**src/rtl/sobel_pkg.sv**
```systemverilog
// Shared types and constants for the BMP frame streamer and its byte packer.
package sobel_pkg;

  typedef enum logic [1:0] {
    IDLE,
    READ,
    DRAIN,
    FINISH
  } state_t;

  localparam logic [1:0] PH_B = 2'd0;
  localparam logic [1:0] PH_G = 2'd1;
  localparam logic [1:0] PH_R = 2'd2;

  localparam int BYTES_PER_PIXEL = 3;

endpackage

```
**src/rtl/bgr_pixel_packer.sv**
```systemverilog
// Collects B, G, R bytes in stream order and presents them as one RGB pixel
// with a single-cycle valid pulse.
module bgr_pixel_packer
  import sobel_pkg::*;
(
  input  logic       clk,
  input  logic       rst,
  input  logic [7:0] byte_i,
  input  logic       byte_valid_i,
  input  logic       clear_i,
  output logic [7:0] red_o,
  output logic [7:0] green_o,
  output logic [7:0] blue_o,
  output logic       pixel_valid_o
);

  logic [1:0] r_phase;
  logic [7:0] r_blue_hold;
  logic [7:0] r_green_hold;
  logic [7:0] r_red;
  logic [7:0] r_green;
  logic [7:0] r_blue;
  logic       r_valid;

  // NOTE: sequential state uses non-blocking assignments so every register
  // samples the pre-edge values, independent of statement order.
  always_ff @(posedge clk or posedge rst) begin
    if (rst) begin
      r_phase      <= PH_B;
      r_blue_hold  <= '0;
      r_green_hold <= '0;
      r_red        <= '0;
      r_green      <= '0;
      r_blue       <= '0;
      r_valid      <= 1'b0;
    end else begin
      r_valid <= 1'b0;
      if (clear_i) begin
        r_phase <= PH_B;
      end else if (byte_valid_i) begin
        case (r_phase)
          PH_B: begin
            r_blue_hold <= byte_i;
            r_phase     <= PH_G;
          end
          PH_G: begin
            r_green_hold <= byte_i;
            r_phase      <= PH_R;
          end
          default: begin
            // All three components update together so the sink never sees a mixed pixel.
            r_red   <= byte_i;
            r_green <= r_green_hold;
            r_blue  <= r_blue_hold;
            r_valid <= 1'b1;
            r_phase <= PH_B;
          end
        endcase
      end
    end
  end

  assign red_o         = r_red;
  assign green_o       = r_green;
  assign blue_o        = r_blue;
  assign pixel_valid_o = r_valid;

endmodule

```
**src/rtl/bmp_frame_streamer.sv**
```systemverilog
// Streams one bottom-up 24-bit BMP frame from byte-wide memory as
// valid-qualified RGB pixels for the sobel camera interface.
module bmp_frame_streamer
  import sobel_pkg::*;
#(
  parameter int ROWS   = 400,
  parameter int COLS   = 400,
  parameter int ADDR_W = 20
) (
  input  logic              clk,
  input  logic              rst,
  input  logic              start_i,
  input  logic [ADDR_W-1:0] base_addr_i,
  output logic [ADDR_W-1:0] mem_addr_o,
  output logic              mem_rd_o,
  input  logic [7:0]        mem_data_i,
  output logic [7:0]        cam_red_o,
  output logic [7:0]        cam_green_o,
  output logic [7:0]        cam_blue_o,
  output logic              cam_done_o,
  output logic              busy_o,
  output logic              frame_done_o
);

  localparam int N     = ROWS * COLS;
  localparam int TOTAL = N * BYTES_PER_PIXEL;
  localparam int BW    = $clog2(TOTAL);
  localparam int PW    = $clog2(N);

  localparam logic [BW-1:0] LAST_BYTE  = BW'(TOTAL - 1);
  localparam logic [PW-1:0] LAST_PIXEL = PW'(N - 1);

  state_t            r_state;
  state_t            w_next_state;
  logic [ADDR_W-1:0] r_addr;
  logic [BW-1:0]     r_byte_cnt;
  logic [PW-1:0]     r_pix_cnt;
  logic              r_rd_d1;
  logic              w_accept;
  logic              w_last_byte;
  logic              w_pixel_valid;

  assign w_accept    = (r_state == IDLE) && start_i;
  assign w_last_byte = (r_byte_cnt == LAST_BYTE);

  always_ff @(posedge clk or posedge rst) begin
    if (rst) r_state <= IDLE;
    else     r_state <= w_next_state;
  end

  // NOTE: the next state gets a default before the case so no path leaves it
  // unassigned, which would otherwise infer a latch.
  always_comb begin
    w_next_state = r_state;
    case (r_state)
      IDLE:    if (start_i) w_next_state = READ;
      READ:    if (w_last_byte) w_next_state = DRAIN;
      DRAIN:   w_next_state = FINISH;
      FINISH:  w_next_state = IDLE;
      default: w_next_state = IDLE;
    endcase
  end

  // The address stops on the last issued byte so it holds while reads are idle.
  always_ff @(posedge clk or posedge rst) begin
    if (rst) begin
      r_addr     <= '0;
      r_byte_cnt <= '0;
    end else if (w_accept) begin
      r_addr     <= base_addr_i;
      r_byte_cnt <= '0;
    end else if (r_state == READ && !w_last_byte) begin
      r_addr     <= r_addr + ADDR_W'(1);
      r_byte_cnt <= r_byte_cnt + BW'(1);
    end
  end

  // Read data returns one cycle after the request, so the valid flag is the delayed read.
  always_ff @(posedge clk or posedge rst) begin
    if (rst) r_rd_d1 <= 1'b0;
    else     r_rd_d1 <= mem_rd_o;
  end

  always_ff @(posedge clk or posedge rst) begin
    if (rst) begin
      r_pix_cnt <= '0;
    end else if (w_accept) begin
      r_pix_cnt <= '0;
    end else if (w_pixel_valid) begin
      r_pix_cnt <= (r_pix_cnt == LAST_PIXEL) ? '0 : r_pix_cnt + PW'(1);
    end
  end

  bgr_pixel_packer u_packer (
    .clk          (clk),
    .rst          (rst),
    .byte_i       (mem_data_i),
    .byte_valid_i (r_rd_d1),
    .clear_i      (w_accept),
    .red_o        (cam_red_o),
    .green_o      (cam_green_o),
    .blue_o       (cam_blue_o),
    .pixel_valid_o(w_pixel_valid)
  );

  assign mem_addr_o   = r_addr;
  assign mem_rd_o     = (r_state == READ);
  assign cam_done_o   = w_pixel_valid;
  assign busy_o       = (r_state != IDLE);
  assign frame_done_o = w_pixel_valid && (r_pix_cnt == LAST_PIXEL);

endmodule
```
**config.mk**
```make
export PLATFORM = asap7
export DESIGN_NAME = bmp_frame_streamer
export DESIGN_NICKNAME = d
export VERILOG_FILES = /design/src/rtl/sobel_pkg.sv /design/src/rtl/bgr_pixel_packer.sv /design/src/rtl/bmp_frame_streamer.sv
export SDC_FILE = /design/constraint.sdc
export NUM_CORES = 1
export LEC_CHECK = 0
export ABC_AREA = 1
export BUFFER_PORTS_ARGS = -buffer_cell BUFx2_ASAP7_75t_R
export CAP_MARGIN = 10
export CORE_ASPECT_RATIO = 1.75
export CORE_MARGIN = 0.5
export CORE_UTILIZATION = 48
export CORNER = BC
export CTS_CLUSTER_DIAMETER = 10
export DETAILED_ROUTE_END_ITERATION = 10
export GPL_TIMING_DRIVEN = 0
export PLACE_DENSITY = 0.67
export SYNTH_ARGS = -nofsm -noshare
export SYNTH_HDL_FRONTEND = slang
export SYNTH_SLANG_ARGS = --single-unit
```
**constraint.sdc**
```tcl
# times in ps, capacitances in fF
create_clock -name clk -period 250 [get_ports clk]
set_input_delay 37.5 -clock clk [delete_from_list [all_inputs] [get_ports clk]]
set_output_delay 37.5 -clock clk [all_outputs]
set_load 5 [all_outputs]
```
# After elaboration in Yosys (flattened, before gate mapping)
# Index checks and enable logic that the tools add are counted.
# totals
output_inout_bits,48
register_bits,103
elab_cells,56
in_bits,31
# op_classes
mux,16
n_bitwise,2
eq_ne,8
n_reduce_logical,15
addsub,3
# ops
operator,n
18-bit two-way mux,3
20-bit two-way mux,2
19-bit two-way mux,2
"20-bit by 1-bit adder with 20-bit output, second input constant",1
"19-bit by 1-bit adder with 19-bit output, second input constant",1
"19-bit == test, second input constant",1
"18-bit by 1-bit adder with 18-bit output, second input constant",1
"18-bit == test, second input constant",1
3-bit AND reduction,3
2-bit two-way mux,4
2-bit one-hot mux with 4 select lines,1
2-bit nonzero test,4
"2-bit by 1-bit == test with 1-bit output, second input constant",2
"2-bit == test, second input constant",2
2-bit zero test,2
2-bit one-hot mux with 2 select lines,1
1-bit logical AND,3
1-bit two-way mux,3
"2-bit by 1-bit inequality test with 1-bit output, second input constant",1
"2-bit inequality test, second input constant",1
1-bit NOT,2
2-bit AND reduction,1
2-bit OR reduction,1
1-bit zero test,1

# Logic depth before layout (Yosys ltp)
# Gate-level depths: netlist of run 1.
# depth
word_depth,5
ltp_mapped,9
ltp_nobuf,8

# Cells and area by module
# Synthesis of run 1 repeated with hierarchy kept, for this count alone.
# unflattened
cells_unflattened,739
hier_area_um2,97.788
# by_module_without_submodules
mod,seq_area_each_um2,area_each_um2,cells_per_inst,n_inst
bmp_frame_streamer,22.745,65.216,523,1
bgr_pixel_packer,16.300,32.572,216,1

# Worst setup path before layout of run 1
# Ideal clock, no wire load.
# synth_path
path_type,register to register
startpoint,register r_byte_cnt[0]
endpoint,register r_byte_cnt[11]
period_less_slack_ps,206.2
required_time_ps,243.8
setup_time_ps,6.2
path_buffers,1
arrival_ps,200.0
path_slack_ps,43.8
stages_incl_launch_ff,9
cell_sequence,DFFASRHQNx1 > NOR2x1 > NAND2x2 > NOR2x1 > AOI21x1 > NOR2x2 > BUFx3 > NAND2x1 > OAI21x1
# synth_via
elab_chain_len,4
word_cells_on_any_way,7
classes_between,add/sub: 1; eq/ne: 1; mux: 2; reduce/logical: 3
# synth_lines
element,line_no,text
start: declaration,bmp_frame_streamer.sv:36,logic [BW-1:0] r_byte_cnt;
start signal: assignment,bmp_frame_streamer.sv:74,r_byte_cnt <= r_byte_cnt + BW'(1);
"parallel branches: the longest is 4 deep, another holds 19-bit by 1-bit adder with 19-bit output",--,
# Several ways; the timed one is not identified. The select of a mux whose other input is x is not followed.
# A chain may end at the register's enable or synchronous reset.

# Final worst setup path of run 1
# layout_path
startpoint,register r_pix_cnt[1]
endpoint,output frame_done_o
# layout_via
elab_chain_len,2
# layout_lines
element,line_no,text
start: declaration,bmp_frame_streamer.sv:37,logic [PW-1:0] r_pix_cnt;
start signal: assignment,bmp_frame_streamer.sv:90,r_pix_cnt <= (r_pix_cnt == LAST_PIXEL) ? '0 : r_pix_cnt + PW'(1);
18-bit == test,bmp_frame_streamer.sv:110,assign frame_done_o = w_pixel_valid && (r_pix_cnt == LAST_PIXEL);
1-bit logical AND,bmp_frame_streamer.sv:110,
end: declaration,bmp_frame_streamer.sv:22,output logic frame_done_o
# No other way between the ends.

==> impl_metrics.yaml, run 1 <==
logic_synthesis:
  ys_ff_latch: 103
  ys_seq_area_share_pct: 42.5
  synth_cell_types: 27
  syn_area_um2: 91.9
  yosys_warnings: 1
  syn_inst: 696
  avgSynthCellArea_um2: 0.132
grt:
  grt_max_degree: 44
  grt_pass1_wl_um: 3100
  overflow: 0
  grt_pass1_vias: 6498
  grtUsageTotal_pct: 10.9
timing:
  rsz0062_at_grt: "no"
  finClkSkew_ps: 4.22
  finalCritPeriodShare_pct: 96.2
  setup_ws_ps: 9.48
  finalMaxSlewViolations: 0
  fin_crit_ps: 241
  fmax_mhz: 4160
  finalHoldViolCount: 0
  max-slew-margin-rel_pct: 74.7
  tightest_slew_ps: 80.8
  setup-violations-final: 0
cts:
  cts_buffers: 9
  clkSinkCount: 103
  clk_path_buf_depth: 2
  clk_pin_slew_ps: 22
  cts_root_buf: "BUFx4"
  cts_tree: "done"
  insertion_delay_ps: 51
  h-tree-depth: 3
finish:
  final_cells: 1039
  diodes: 0
  area_delta_synth_final_pct: 19.1
  drive_gt1_share_pct: 22.9
  nNetsFinal: 932
status:
  outcome: "finished clean"
setup_path:
  critPathKind: "reg -> out"
  crit_path_max_fanout: 4
  ff2ff_setup_slack_ps: 10
  crit_path_end_kind: "output pin"
  cp-start-kind: "register"
  worstPathRequired_ps: 213
  critPathArrivalTime_ps: 203
drt:
  wire_per_inst_um: 1.85
  first_pass_iters: 3
  ant_nets: 0
  routed_wl_um: 1920
  num_vias: 6491
  first_iter_violations: 73
  drc: 0
  vias_per_cell: 6.25
pwr:
  p_per_area_nw_per_um2: 8370
  clockPowerShare_pct: 40.1
  p_int_mw: 0.645
  power_leakage_nw: 58.0
  power_switching_mw: 0.272
  peakVddDrop_v: 0.00288
  swShare_pct: 29.6
  pwr-share-comb_pct: 10.0
  power_frac_seq_pct: 49.8
floorplanning:
  die_area_um2: 221
  num_rows: 67
  floorplan.initialDensity_pct: 49.0
  die_h_um: 19.3
  boundaryPins: 79
  die_w_um: 11.5
  core-area_um2: 188
placed_design:
  port_buffers: 77
  dp.cells: 1011
  dp_hpwl_um: 1500
  place_congestion: 0.546
  dp_worst_setup_slack_ps: 16.6
hold_path:
  worstHoldPathType: "in -> reg"
run:
  cap_viol_max_count: 0
cell type report:
type | count | area (um2)
sequential | 103 | 39.0
tap | 134 | 3.91
timing repair buffer | 92 | 7.29
tie | 103 | 4.51
clock inverter | 2 | 0.160
inverter | 103 | 4.53
fill | 1044 | 78.1
clock buffer | 13 | 1.62
multi-input combinational | 462 | 46.3
buffer | 27 | 2.07
metrics by stage:
stage          power (mW)  hold slack [ps]  util (%)  setup TNS, ps  instance area [um2]
6_report            0.916             2.91      58.4              0                  109
5_1_grt             0.937            0.529      58.4              0                  109
4_1_cts             0.918            0.250      58.2              0                  109
3_5_place_dp        0.559             44.1      56.8              0                  107
3_3_place_gp        0.558             43.8      56.5          -4176                  106
2_1_floorplan       0.530             40.4         -              0                 96.4
layout by cell type, fill, tap and decap left out, types with 13 or more instances in the layout:
cell type      n
BUFx2        104
DFFASRHQNx1  103
TIEHIx1      103
INVx1        101
NAND2x1      101
NOR2x1        96
OAI21x1       68
AO21x1        45
AND3x1        26
AOI21x1       25
OA21x2        21
AND2x2        19
BUFx3         13
OR2x2         13
path summary, 6_finish.rpt:
path / from / to / cells after the start
max in group asynchronous: rst / r_pix_cnt[4]$_DFFE_PP0P_ / 5
worst min register to register: r_pix_cnt[7]$_DFFE_PP0P_ / r_pix_cnt[7]$_DFFE_PP0P_ / 1
worst max register to register: r_state[1]$_DFFE_PP0P_ / mem_addr_o[7]$_DFFE_PP0P_ / 7
worst min-delay path: mem_data_i[5] / u_packer.r_green_hold[5]$_DFFE_PP0P_ / 2
min in group asynchronous: rst / mem_addr_o[6]$_DFFE_PP0P_ / 3
worst max-delay path: r_pix_cnt[1]$_DFFE_PP0P_ / frame_done_o / 7
metal layers:
| metal | global-route usage, % | wire length (um) | up-vias | share of wire (%) |
|---|---|---|---|---|
| M5 | 3.14 | 49 | 0 | 2.5 |
| M3 | 26.2 | 1130 | 270 | 59 |
| M1 | - | - | 2498 | - |
| M7 | 0 | 0 | - | 0 |
| M2 | 21.0 | 633 | 3663 | 33 |
| M4 | 2.31 | 105 | 60 | 5.5 |
| M6 | 0 | 0 | 0 | 0 |
logic make-up (layout without fill, tap and decap cells):
family	Yosys count	in the layout	share of synthesized area, %
and+or+nand+nor	287	287	29.1
AOI/OAI and AO/OA	163	163	19.1
buffers and inverters	130	237	7.15
DFF	103	103	42.5
xor gates and xnor gates	12	12	2.09
other	1	103	0.0476
registers in the layout, indices dropped and copies added (netlist names), 8 cells and up:
signal and cells:
r_byte_cnt 19, r_pix_cnt 18, u_packer.blue_o 8, u_packer.red_o 8
u_packer.green_o 8, u_packer.r_blue_hold 8, u_packer.r_green_hold 8, mem_addr_o 20
power by group through the flow:
stage | clock, mW | sequential, mW | combinational (mW)
after floorplan | 0 | 0.472 | 0.0578
after CTS | 0.370 | 0.457 | 0.0913
final | 0.368 | 0.457 | 0.0920
after detailed placement | 0 | 0.470 | 0.0886
after global placement | 0 | 0.474 | 0.0835
after global routing | 0.383 | 0.457 | 0.0970
synth_stat cells:
master	instances	area, um2
NAND3x1	12	1.92
AOI21x1	25	2.92
NOR2x2	1	0.146
OR5x1	1	0.117
INVx1	103	4.51
AND4x1	5	0.510
OA31x2	1	0.219
XOR2x2	10	1.60
TIEHIx1	1	0.0437
OR2x2	13	1.14
NOR3x1	6	0.962
AO21x1	45	3.94
AND3x1	26	2.27
OR4x1	4	0.408
OAI21x1	68	7.93
NAND2x2	2	0.292
AND2x2	20	1.75
BUFx2	20	1.46
DFFASRHQNx1	103	39.0
OA211x2	1	0.117
BUFx3	7	0.612
OA21x2	21	2.14
NAND2x1	101	8.84
AOI211x1	1	0.175
AOI22x1	1	0.146
XNOR2x2	2	0.321
NOR2x1	96	8.40
critical path, cell delays in order (launching register included):
cell,delay (ps)
DFFASRHQNx1,47
NOR2x1,15
NAND2x1,15
NOR2x1,13
AND2x4,20
NAND2x1,15
NOR2x1,9
BUFx3,18
repair_timing:
item / 4_1_cts / 5_1_grt
setup endpoints to repair: 1 / 1
gates cloned: 0 / 0
resized for setup: 2 / 1
hold buffers: 7 / 1
setup buffers: 2 / 3
pin swaps: 1 / 3
hold endpoints to repair: 9 / 2
Power figures use the tool's default switching activity.
==> run 2: changes to the inputs <==
--- a/config.mk
+++ b/config.mk
@@ -9,12 +9,13 @@
 export BUFFER_PORTS_ARGS = -buffer_cell BUFx2_ASAP7_75t_R
 export CAP_MARGIN = 10
 export CORE_ASPECT_RATIO = 1.75
-export CORE_MARGIN = 0.5
+export CORE_MARGIN = 3
 export CORE_UTILIZATION = 48
 export CORNER = BC
 export CTS_CLUSTER_DIAMETER = 10
 export DETAILED_ROUTE_END_ITERATION = 10
 export GPL_TIMING_DRIVEN = 0
+export HOLD_SLACK_MARGIN = 3.0
 export PLACE_DENSITY = 0.67
 export SYNTH_ARGS = -nofsm -noshare
 export SYNTH_HDL_FRONTEND = slang
==> run 2 against run 1 <==
Compared with the run above:
- via count decreased by 0.72%
- non-clock buffer count rose by 3
- first-iteration DRC count up 71%
- clock-buffer cell count unchanged
- critical endpoint is now mem_addr_o[7]$_DFFE_PP0P_
- largest power group unchanged
- highest routed layer unchanged
==> impl_metrics.yaml, run 2 (synthesis results as in run 1) <==
status:
  outcome: "finished clean"
grt:
  grt_pass1_wl_um: 3300
  grt_pass1_vias: 6386
  overflow: 0
  grt_max_degree: 42
  grtUsageTotal_pct: 6.44
setup_path:
  worstRegToRegCells: 7
  slowest_stage: "DFFASRHQNx1"
  ff2ff_setup_slack_ps: 9
  crit_path_max_fanout: 10
  r2r_start: "r_state[1]$_DFFE_PP0P_"
  critPathArrivalTime_ps: 278
  critPathBufInv: 3
  critPathMostFrequentCell: "BUFx2"
  path_cells: "AND2x2 -> NAND2x1 -> BUFx3 -> BUFx2 -> BUFx2 -> AOI21x1 -> OAI21x1"
  worstPathRequired_ps: 287
  rr_endpoint: "mem_addr_o[7]$_DFFE_PP0P_"
  slowest_delay_ps: 53
  path_depth: 7
  cp-start-kind: "register"
  crit_start: "r_state[1]$_DFFE_PP0P_"
  crit_path_end_kind: "register"
  crit_end: "mem_addr_o[7]$_DFFE_PP0P_"
  crit_family: "buffers and inverters"
  critPathKind: "reg -> reg"
placed_design:
  placedInstanceArea_um2: 107
  port_buffers: 77
  place_congestion: 0.557
  dp_hpwl_um: 1690
  dp_worst_setup_slack_ps: 14.9
floorplanning:
  num_rows: 66
  boundaryPins: 79
  die_h_um: 24.3
  die_area_um2: 400
  core-area_um2: 186
  floorplan.initialDensity_pct: 49.5
  die_w_um: 16.5
cts:
  cts_root_buf: "BUFx4"
  clkSinkCount: 103
  insertion_delay_ps: 52
  cts_tree: "done"
  clk_pin_slew_ps: 24
  clk_path_buf_depth: 2
  h-tree-depth: 3
  cts_buffers: 9
hold_path:
  worstHoldPathType: "in -> reg"
  hold_start: "base_addr_i[9]"
timing:
  tightest_slew_ps: 144
  max-slew-margin-rel_pct: 55.1
  fin_crit_ps: 241
  finalHoldViolCount: 0
  fmax_mhz: 4150
  rsz0062_at_grt: "no"
  finalCritPeriodShare_pct: 96.5
  finalMaxSlewViolations: 0
  finClkSkew_ps: 4.78
  setup_ws_ps: 8.85
  setup-violations-final: 0
  finalSetupTns_ps: 0
drt:
  drc: 0
  wire_per_inst_um: 2.02
  first_iter_violations: 125
  first_pass_iters: 4
  ant_nets: 0
  vias_per_cell: 6.19
  routed_wl_um: 2100
  num_vias: 6444
finish:
  seqCellArea_um2: 39.0
  stdcell_area_um2: 110
  drive_gt1_share_pct: 23.3
  fillers: 1024
  layout_commonest_cell: "BUFx2"
  largest_reg_flops: 20
  multi_input_area_um2: 46.4
  area_delta_synth_final_pct: 19.4
  layout_common_cells: "BUFx2 (109), DFFASRHQNx1 (103), TIEHIx1 (103)"
  final_util_pct: 59.1
  nNetsFinal: 935
  diodes: 0
pwr:
  peakVddDrop_v: 0.00283
  power_leakage_nw: 58.2
  power_switching_mw: 0.281
  clockPowerShare_pct: 40.7
  power_frac_seq_pct: 49.2
  p_total_mw: 0.928
  p_per_area_nw_per_um2: 8450
  pwr-share-comb_pct: 10.1
  swShare_pct: 30.3
  p_int_mw: 0.647
run:
  cap_viol_max_count: 0
[run 2: cell count changes in the layout (fill, tap and decap cells not counted), sizes merged]
cell	change
BUF	+3
INV	+1
[run 2: per-layer routing]
metal	GRT usage [%]	vias up	wire, um
M7	0	-	0
M3	14.6	255	1170
M5	2.35	0	92
M6	0	0	0
M4	2.87	49	192
M1	-	2505	-
M2	11.2	3635	649
[run 2: what timing repair did]
action                                  CTS  global route
endpoints found under the hold margin    18             0
endpoints found under the setup margin    1             1
setup buffers                             3             1
gates resized for setup                   2             2
pin swaps                                 1             3
hold buffers                             12             0
[run 2: layout make-up]
| cell class | count | share of cell area [%] |
|---|---|---|
| clock inverter | 3 | 0.266 |
| multi-input combinational | 462 | 42.3 |
| tie | 103 | 4.11 |
| buffer | 27 | 1.89 |
| timing repair buffer | 95 | 6.83 |
| inverter | 103 | 4.13 |
| clock buffer | 13 | 1.43 |
| tap | 132 | 3.51 |
| sequential | 103 | 35.6 |
[run 2: power by group through the flow]
stage | Sequential, mW | Clock [mW] | Combinational (mW)
6_report | 0.457 | 0.377 | 0.0939
5_1_grt | 0.457 | 0.400 | 0.0996
4_1_cts | 0.457 | 0.382 | 0.0941
3_5_place_dp | 0.470 | 0 | 0.0896
3_3_place_gp | 0.474 | 0 | 0.0844
2_1_floorplan | 0.472 | 0 | 0.0578
[run 2: per-stage QoR]
| stage | hold WS (ps) | std cells |
|---|---|---|
| global placement | 43.6 | 1007 |
| finish | 5.84 | 1041 |
| global route | 3.21 | 1041 |
| detailed placement | 44.9 | 1009 |
| floorplan | 40.4 | 798 |
| CTS | 4.36 | 1040 |
[run 2: worst register-to-register path: cells and delay by family, from the launching register on]
family | cells | stage delay, ps
flops | 1 | 53
simple gates | 2 | 51
compound gates | 2 | 29
buf+inv | 3 | 94
[run 2: worst min path at each step]
stage	to	slack (ps)	cells past startpoint
2_1_floorplan	u_packer.r_green_hold[0]$_DFFE_PP0P_	40	1
3_3_place_gp	r_pix_cnt[7]$_DFFE_PP0P_	44	1
3_5_place_dp	r_pix_cnt[7]$_DFFE_PP0P_	45	1
4_1_cts	mem_addr_o[12]$_DFFE_PP0P_	4	4
5_1_grt	mem_addr_o[12]$_DFFE_PP0P_	3	4
6_report	mem_addr_o[9]$_DFFE_PP0P_	6	4
